### src/rtl/cam_lkup_ctrl.sv
// cam_lkup_ctrl: request-side controller for a CAM.
// Accepts one write or search request at a time, drives the CAM write or
// search port, waits up to TMO_CYC cycles for a search hit, and returns
// one response per request.
// Optional feature: define CAM_LKUP_STATS_EN to add saturating hit/miss
// counters with a synchronous clear input.
module cam_lkup_ctrl #(
    parameter int CAM_DW  = 32,
    parameter int CAM_AW  = 8,
    parameter int TMO_CYC = 20
) (
    input  logic              clk,
    input  logic              rst_n,
    input  logic              req_valid,
    output logic              req_ready,
    input  logic              req_op,
    input  logic [CAM_AW-1:0] req_addr,
    input  logic [CAM_DW-1:0] req_data,
    output logic              rsp_valid,
    input  logic              rsp_ready,
    output logic              rsp_op,
    output logic              rsp_hit,
    output logic              rsp_tmo,
    output logic [CAM_AW-1:0] rsp_addr,
    output logic [CAM_DW-1:0] rsp_data,
    output logic              cam_wr_valid,
    output logic [CAM_AW-1:0] cam_wr_addr,
    output logic [CAM_DW-1:0] cam_wr_data,
    output logic              cam_srch_valid,
    output logic [CAM_DW-1:0] cam_srch_key,
    input  logic              cam_hit,
    input  logic [CAM_AW-1:0] cam_hit_addr,
    input  logic [CAM_DW-1:0] cam_hit_data
`ifdef CAM_LKUP_STATS_EN
    ,
    input  logic              stat_clr,
    output logic [15:0]       stat_hit_cnt,
    output logic [15:0]       stat_miss_cnt
`endif
);

    localparam int TMO_W = $clog2(TMO_CYC + 1);

    typedef enum logic [1:0] {
        IDLE = 2'd0,
        WR   = 2'd1,
        SRCH = 2'd2,
        RSP  = 2'd3
    } state_t;

    state_t             r_state;
    state_t             w_state_nxt;
    logic [TMO_W-1:0]   r_cnt;
    logic [TMO_W-1:0]   w_cnt_nxt;
    logic               r_op;
    logic               w_op_nxt;
    logic [CAM_AW-1:0]  r_addr;
    logic [CAM_AW-1:0]  w_addr_nxt;
    logic [CAM_DW-1:0]  r_data;
    logic [CAM_DW-1:0]  w_data_nxt;
    logic               r_wr_valid;
    logic               w_wr_valid_nxt;
    logic               r_srch_valid;
    logic               w_srch_valid_nxt;
    logic               r_rsp_valid;
    logic               w_rsp_valid_nxt;
    logic               r_rsp_hit;
    logic               w_rsp_hit_nxt;
    logic               r_rsp_tmo;
    logic               w_rsp_tmo_nxt;
    logic [CAM_AW-1:0]  r_rsp_addr;
    logic [CAM_AW-1:0]  w_rsp_addr_nxt;
    logic [CAM_DW-1:0]  r_rsp_data;
    logic [CAM_DW-1:0]  w_rsp_data_nxt;
    logic               w_last;

    // Counter value seen on the final search cycle before giving up.
    assign w_last = (r_cnt == TMO_W'(TMO_CYC - 1));

    // State and registered outputs; reset discards any in-flight request.
    always_ff @(posedge clk or negedge rst_n) begin
        if (!rst_n) begin
            r_state      <= IDLE;
            r_cnt        <= '0;
            r_op         <= 1'b0;
            r_addr       <= '0;
            r_data       <= '0;
            r_wr_valid   <= 1'b0;
            r_srch_valid <= 1'b0;
            r_rsp_valid  <= 1'b0;
            r_rsp_hit    <= 1'b0;
            r_rsp_tmo    <= 1'b0;
            r_rsp_addr   <= '0;
            r_rsp_data   <= '0;
        end else begin
            r_state      <= w_state_nxt;
            r_cnt        <= w_cnt_nxt;
            r_op         <= w_op_nxt;
            r_addr       <= w_addr_nxt;
            r_data       <= w_data_nxt;
            r_wr_valid   <= w_wr_valid_nxt;
            r_srch_valid <= w_srch_valid_nxt;
            r_rsp_valid  <= w_rsp_valid_nxt;
            r_rsp_hit    <= w_rsp_hit_nxt;
            r_rsp_tmo    <= w_rsp_tmo_nxt;
            r_rsp_addr   <= w_rsp_addr_nxt;
            r_rsp_data   <= w_rsp_data_nxt;
        end
    end

    // Next-state and next-output decode; response fields hold unless loaded.
    always_comb begin
        w_state_nxt      = r_state;
        w_cnt_nxt        = r_cnt;
        w_op_nxt         = r_op;
        w_addr_nxt       = r_addr;
        w_data_nxt       = r_data;
        w_wr_valid_nxt   = 1'b0;
        w_srch_valid_nxt = 1'b0;
        w_rsp_valid_nxt  = r_rsp_valid;
        w_rsp_hit_nxt    = r_rsp_hit;
        w_rsp_tmo_nxt    = r_rsp_tmo;
        w_rsp_addr_nxt   = r_rsp_addr;
        w_rsp_data_nxt   = r_rsp_data;
        case (r_state)
            IDLE: begin
                if (req_valid) begin
                    w_op_nxt   = req_op;
                    w_addr_nxt = req_addr;
                    w_data_nxt = req_data;
                    if (req_op) begin
                        w_state_nxt      = SRCH;
                        w_cnt_nxt        = '0;
                        w_srch_valid_nxt = 1'b1;
                    end else begin
                        w_state_nxt    = WR;
                        w_wr_valid_nxt = 1'b1;
                    end
                end
            end
            WR: begin
                w_state_nxt     = RSP;
                w_rsp_valid_nxt = 1'b1;
                w_rsp_hit_nxt   = 1'b0;
                w_rsp_tmo_nxt   = 1'b0;
                w_rsp_addr_nxt  = r_addr;
                w_rsp_data_nxt  = r_data;
            end
            SRCH: begin
                w_cnt_nxt = r_cnt + TMO_W'(1);
                // A hit on the last cycle still counts as a hit.
                if (cam_hit) begin
                    w_state_nxt     = RSP;
                    w_rsp_valid_nxt = 1'b1;
                    w_rsp_hit_nxt   = 1'b1;
                    w_rsp_tmo_nxt   = 1'b0;
                    w_rsp_addr_nxt  = cam_hit_addr;
                    w_rsp_data_nxt  = cam_hit_data;
                end else if (w_last) begin
                    w_state_nxt     = RSP;
                    w_rsp_valid_nxt = 1'b1;
                    w_rsp_hit_nxt   = 1'b0;
                    w_rsp_tmo_nxt   = 1'b1;
                    w_rsp_addr_nxt  = '0;
                    w_rsp_data_nxt  = '0;
                end else begin
                    w_srch_valid_nxt = 1'b1;
                end
            end
            RSP: begin
                if (rsp_ready) begin
                    w_state_nxt     = IDLE;
                    w_rsp_valid_nxt = 1'b0;
                end
            end
            default: begin
                w_state_nxt = IDLE;
            end
        endcase
    end

    assign req_ready      = (r_state == IDLE);
    assign rsp_valid      = r_rsp_valid;
    assign rsp_op         = r_op;
    assign rsp_hit        = r_rsp_hit;
    assign rsp_tmo        = r_rsp_tmo;
    assign rsp_addr       = r_rsp_addr;
    assign rsp_data       = r_rsp_data;
    assign cam_wr_valid   = r_wr_valid;
    assign cam_wr_addr    = r_addr;
    assign cam_wr_data    = r_data;
    assign cam_srch_valid = r_srch_valid;
    assign cam_srch_key   = r_data;

`ifdef CAM_LKUP_STATS_EN
    logic [15:0] r_hit_cnt;
    logic [15:0] r_miss_cnt;
    logic        w_hit_evt;
    logic        w_tmo_evt;

    assign w_hit_evt = (r_state == SRCH) && cam_hit;
    assign w_tmo_evt = (r_state == SRCH) && !cam_hit && w_last;

    // Saturating hit/miss counters; clear takes priority over an increment.
    always_ff @(posedge clk or negedge rst_n) begin
        if (!rst_n) begin
            r_hit_cnt  <= '0;
            r_miss_cnt <= '0;
        end else if (stat_clr) begin
            r_hit_cnt  <= '0;
            r_miss_cnt <= '0;
        end else begin
            if (w_hit_evt && (r_hit_cnt != 16'hFFFF))
                r_hit_cnt <= r_hit_cnt + 16'd1;
            if (w_tmo_evt && (r_miss_cnt != 16'hFFFF))
                r_miss_cnt <= r_miss_cnt + 16'd1;
        end
    end

    assign stat_hit_cnt  = r_hit_cnt;
    assign stat_miss_cnt = r_miss_cnt;
`endif

endmodule

### config.mk
export PLATFORM = ihp-sg13g2
export DESIGN_NAME = cam_lkup_ctrl
export DESIGN_NICKNAME = d
export VERILOG_FILES = /design/src/rtl/cam_lkup_ctrl.sv
export SDC_FILE = /design/constraint.sdc
export NUM_CORES = 1
export LEC_CHECK = 0
export BUFFER_PORTS_ARGS = -buffer_cell sg13g2_buf_2
export CORE_MARGIN = 22
export CORE_UTILIZATION = 30
export DETAILED_ROUTE_END_ITERATION = 10
export GPL_TIMING_DRIVEN = 1
export SLEW_MARGIN = 0
export SYNTH_ARGS = -nofsm -noshare
export SYNTH_HDL_FRONTEND = slang
export SYNTH_SLANG_ARGS = --single-unit
### constraint.sdc
create_clock -name clk -period 2.04 [get_ports clk]
set_input_delay 0.204 -clock clk [delete_from_list [all_inputs] [get_ports clk]]
set_output_delay 0.204 -clock clk [all_outputs]
set_load 0.03 [all_outputs]
==> results.py <==
metrics = {
    "floorplan": {
        "die_height_um": 221.3,
        "number_of_i_o_pins": 205,
        "die_width_um": 221.3,
        "floorplan.initialDensity": 0.3064,
        "core_area_mm2": 0.03080,
        "floorplan.rows": 46,
        "dieArea_mm2": 0.04899,
        "tapcell.inserted": 0,
    },
    "yosys": {
        "synth_area_mm2": 0.009435,
        "area_leader_netlist": "sg13g2_dfrbpq_1",
        "synthesis.area_per_instance_um2": 20.87,
        "syn-num-nets": 538,
        "synth_warnings": 1,
        "synth_top_area_frac": 0.4829,
        "ys_ff_latch": 93,
        "yosys-top-cells-area": "sg13g2_dfrbpq_1 (48%), sg13g2_mux2_1 (23%), sg13g2_a21oi_2 (6.3%)",
        "ys_seq_area_frac": 0.4829,
        "synthCells": 452,
        "synth_cell_types": 26,
    },
    "drt": {
        "drt-vias-per-instance": 5.399,
        "routed-via-count": 3601,
        "wl_metal4_um": 28,
        "drt-pass1-iter-count": 4,
        "wl_metal2_mm": 10.98,
        "detail_route.wirelength_mm": 21.45,
        "route.detailed.drc": 0,
        "ant_nets": 0,
        "detailed_router_s_first_iteration_violation_count": 130,
        "metal3_wirelength_from_detailed_routing_mm": 10.44,
        "avgRoutedWirePerCell_um": 32.15,
    },
    "placed_design": {
        "gpl.final_weighted_congestion": 0.5900,
        "post-place-ws_ps": 623.3,
        "numPortBuffers": 204,
        "detailed_placement_wirelength_estimate_mm": 17.49,
    },
    "layout": {
        "multi_input_area_mm2": 0.003912,
        "area_occupied_by_registers_mm2": 0.004556,
        "insertedDiodeCount": 0,
        "synthToLayoutAreaGrowth_pct": 22.37,
        "drive_gt1_frac": 0.4153,
        "nFillCells": 1921,
        "fin_nets": 752,
        "most-common-layout-cells": "sg13g2_buf_2 (211), sg13g2_mux2_1 (120), sg13g2_dfrbpq_1 (93)",
        "layout_commonest_cell": "sg13g2_buf_2",
    },
    "grt": {
        "track_usage": 0.05876,
        "grt_pass1_wl_mm": 31.05,
        "vias_in_the_first_global_route": 4102,
        "overflow": 0,
        "antenna_found_initial": 0,
        "grt_max_degree": 17,
    },
    "critical_path": {
        "critical_path.reg2reg.endpoint": "rsp_data[24]",
        "worst_r2r_path_depth": 6,
        "critical_path.n_buffers_inverters": 3,
        "cp.required_ps": 2210,
        "cp_endpoint_kind": "register",
        "path_class": "register to register",
        "reg2reg_slack_ps": 650,
        "cpLargestDelayFamily": "buffers and inverters",
        "cp_cell_sequence": "buf_1 -> buf_1 -> buf_1 -> mux2_1 -> nand2_1 -> a21oi_2",
        "cp.arrival_ps": 1560,
        "start_kind": "register",
        "setup.worst_path.start": "r_state[1]",
        "timing.critical_path.fanout_max": 8,
        "slowest_stage": "sg13g2_buf_1",
        "critPathMostFrequentCell": "sg13g2_buf_1",
        "reg2reg_from": "r_state[1]",
        "crit_path_max_incr_delay_ps": 260,
    },
    "cts": {
        "clk_pin_slew_ps": 30,
        "clockRootBuffer": "sg13g2_buf_8",
        "insertion_delay_ps": 300,
        "cts.hold.buffers_added": 0,
        "postCtsSetupRepairBufs": 0,
        "cts_inserted_buffers": 17,
        "cts.sink_count": 93,
        "ctsHtreeMaxLevel": 4,
        "ctsResizeCount": 0,
        "clock_tree_from_tritoncts": "done",
        "cts.path.max_buffers": 2,
    },
    "power": {
        "vdd_ir_drop_max_mv": 6.181,
        "power.static_leakage_uw": 1.291,
        "power_density_relative_to_cell_area_mw_per_mm2": 879.5,
    },
    "job": {
        "maxCapViolations": 0,
    },
    "min_path": {
        "hp-class": "input port to register",
        "whs_endpoint": "cam_wr_valid",
        "hold_start": "req_op",
        "hold_path_depth": 2,
    },
    "sta": {
        "fin_crit_sh": 0.6801,
        "grt_setup_unrepaired": "no",
        "worst_slack_ps": 652.6,
        "skew_ps": 2.367,
        "worst_pin_slew_ps": 264.6,
        "worst_slew_margin_rel": 0.8945,
        "drv_fanout": 1,
        "min_period_ps": 1387,
        "timing.final.hold_violations": 0,
        "tns_ps": 0,
        "fin_hold_ws_ps": 63.72,
        "timing_max_transition_violations_final": 0,
        "max_freq_mhz": 720.8,
        "setup_viol_count_final": 0,
    },
    "status": {
        "violations": "fanout limit",
        "run_status": "complete, but fails checks",
    },
}
## per-layer routing
layer,global-route usage,up-vias,share of wire
Metal3,0.1035,7,0.49
Metal1,-,2012,-
Metal5,0,-,0
Metal2,0.1347,1582,0.51
Metal4,0,0,0.0013
## layout make-up
cell class	instances	share of cell area
clock buffers	17	0.06491
clock inverters	3	0.001414
inverters	6	0.002829
multi-input cells	290	0.3388
flip-flops and latches	93	0.3946
repair buffers	258	0.1974
## synthesized netlist by cell type
master / instances
sg13g2_o21ai_1: 7
sg13g2_nor4_1: 1
sg13g2_nor3_1: 3
sg13g2_nand2b_1: 43
sg13g2_nand2_1: 42
sg13g2_buf_4: 5
sg13g2_nor4_2: 1
sg13g2_buf_8: 8
sg13g2_buf_16: 8
sg13g2_a21o_1: 3
sg13g2_xnor2_1: 3
sg13g2_nand2_2: 3
sg13g2_inv_1: 6
sg13g2_mux2_1: 120
sg13g2_nor2_2: 2
sg13g2_dfrbpq_1: 93
sg13g2_a221oi_1: 1
sg13g2_nand3b_1: 1
sg13g2_a21oi_2: 41
sg13g2_nand3_1: 2
sg13g2_buf_2: 3
sg13g2_nor2_1: 8
sg13g2_and2_1: 3
sg13g2_nor2b_1: 1
sg13g2_buf_1: 39
sg13g2_a21oi_1: 5
## flip-flops by register name (all words and copies together), names as in the netlist
register        count
rsp_valid           1
r_cnt               5
cam_srch_key       32
rsp_tmo             1
r_state             2
rsp_op              1
cam_wr_addr         8
rsp_hit             1
cam_srch_valid      1
cam_wr_valid        1
rsp_addr            8
rsp_data           32
## kinds of logic after synthesis
kind of cell    after synthesis  share of synthesized area
xor+xnor                      3                   0.004615
compound gates               57                    0.08019
flops                        93                     0.4829
simple gates                110                    0.09904
mux                         120                     0.2308
buf+inv                      69                     0.1025
## through the flow
step	cells	total power, uW	area (um^2)	util
6_report	667	10150	11550	0.3749
5_1_grt	667	10690	11550	0.3749
4_1_cts	667	10290	11550	0.3749
3_5_place_dp	647	8501	10780	0.3500
3_3_place_gp	647	8476	10780	0.3500
2_1_floorplan	452	7372	9435	-
## power breakdown
part           internal [uW]  switching (uW)
Combinational           1980            2240
Clock                   1180             565
Sequential              3690             493
## how the worst max path moves through the flow
stage / cells after the start / endpoint / slack [ps]
floorplan: 6 / cam_srch_key[0] / 1100
detailed placement: 6 / rsp_data[24] / 620
finish: 6 / rsp_data[24] / 650
CTS: 6 / rsp_data[24] / 620
global placement: 6 / rsp_data[26] / 670
global route: 6 / rsp_data[19] / 530
(Power assumes the default switching activity.)
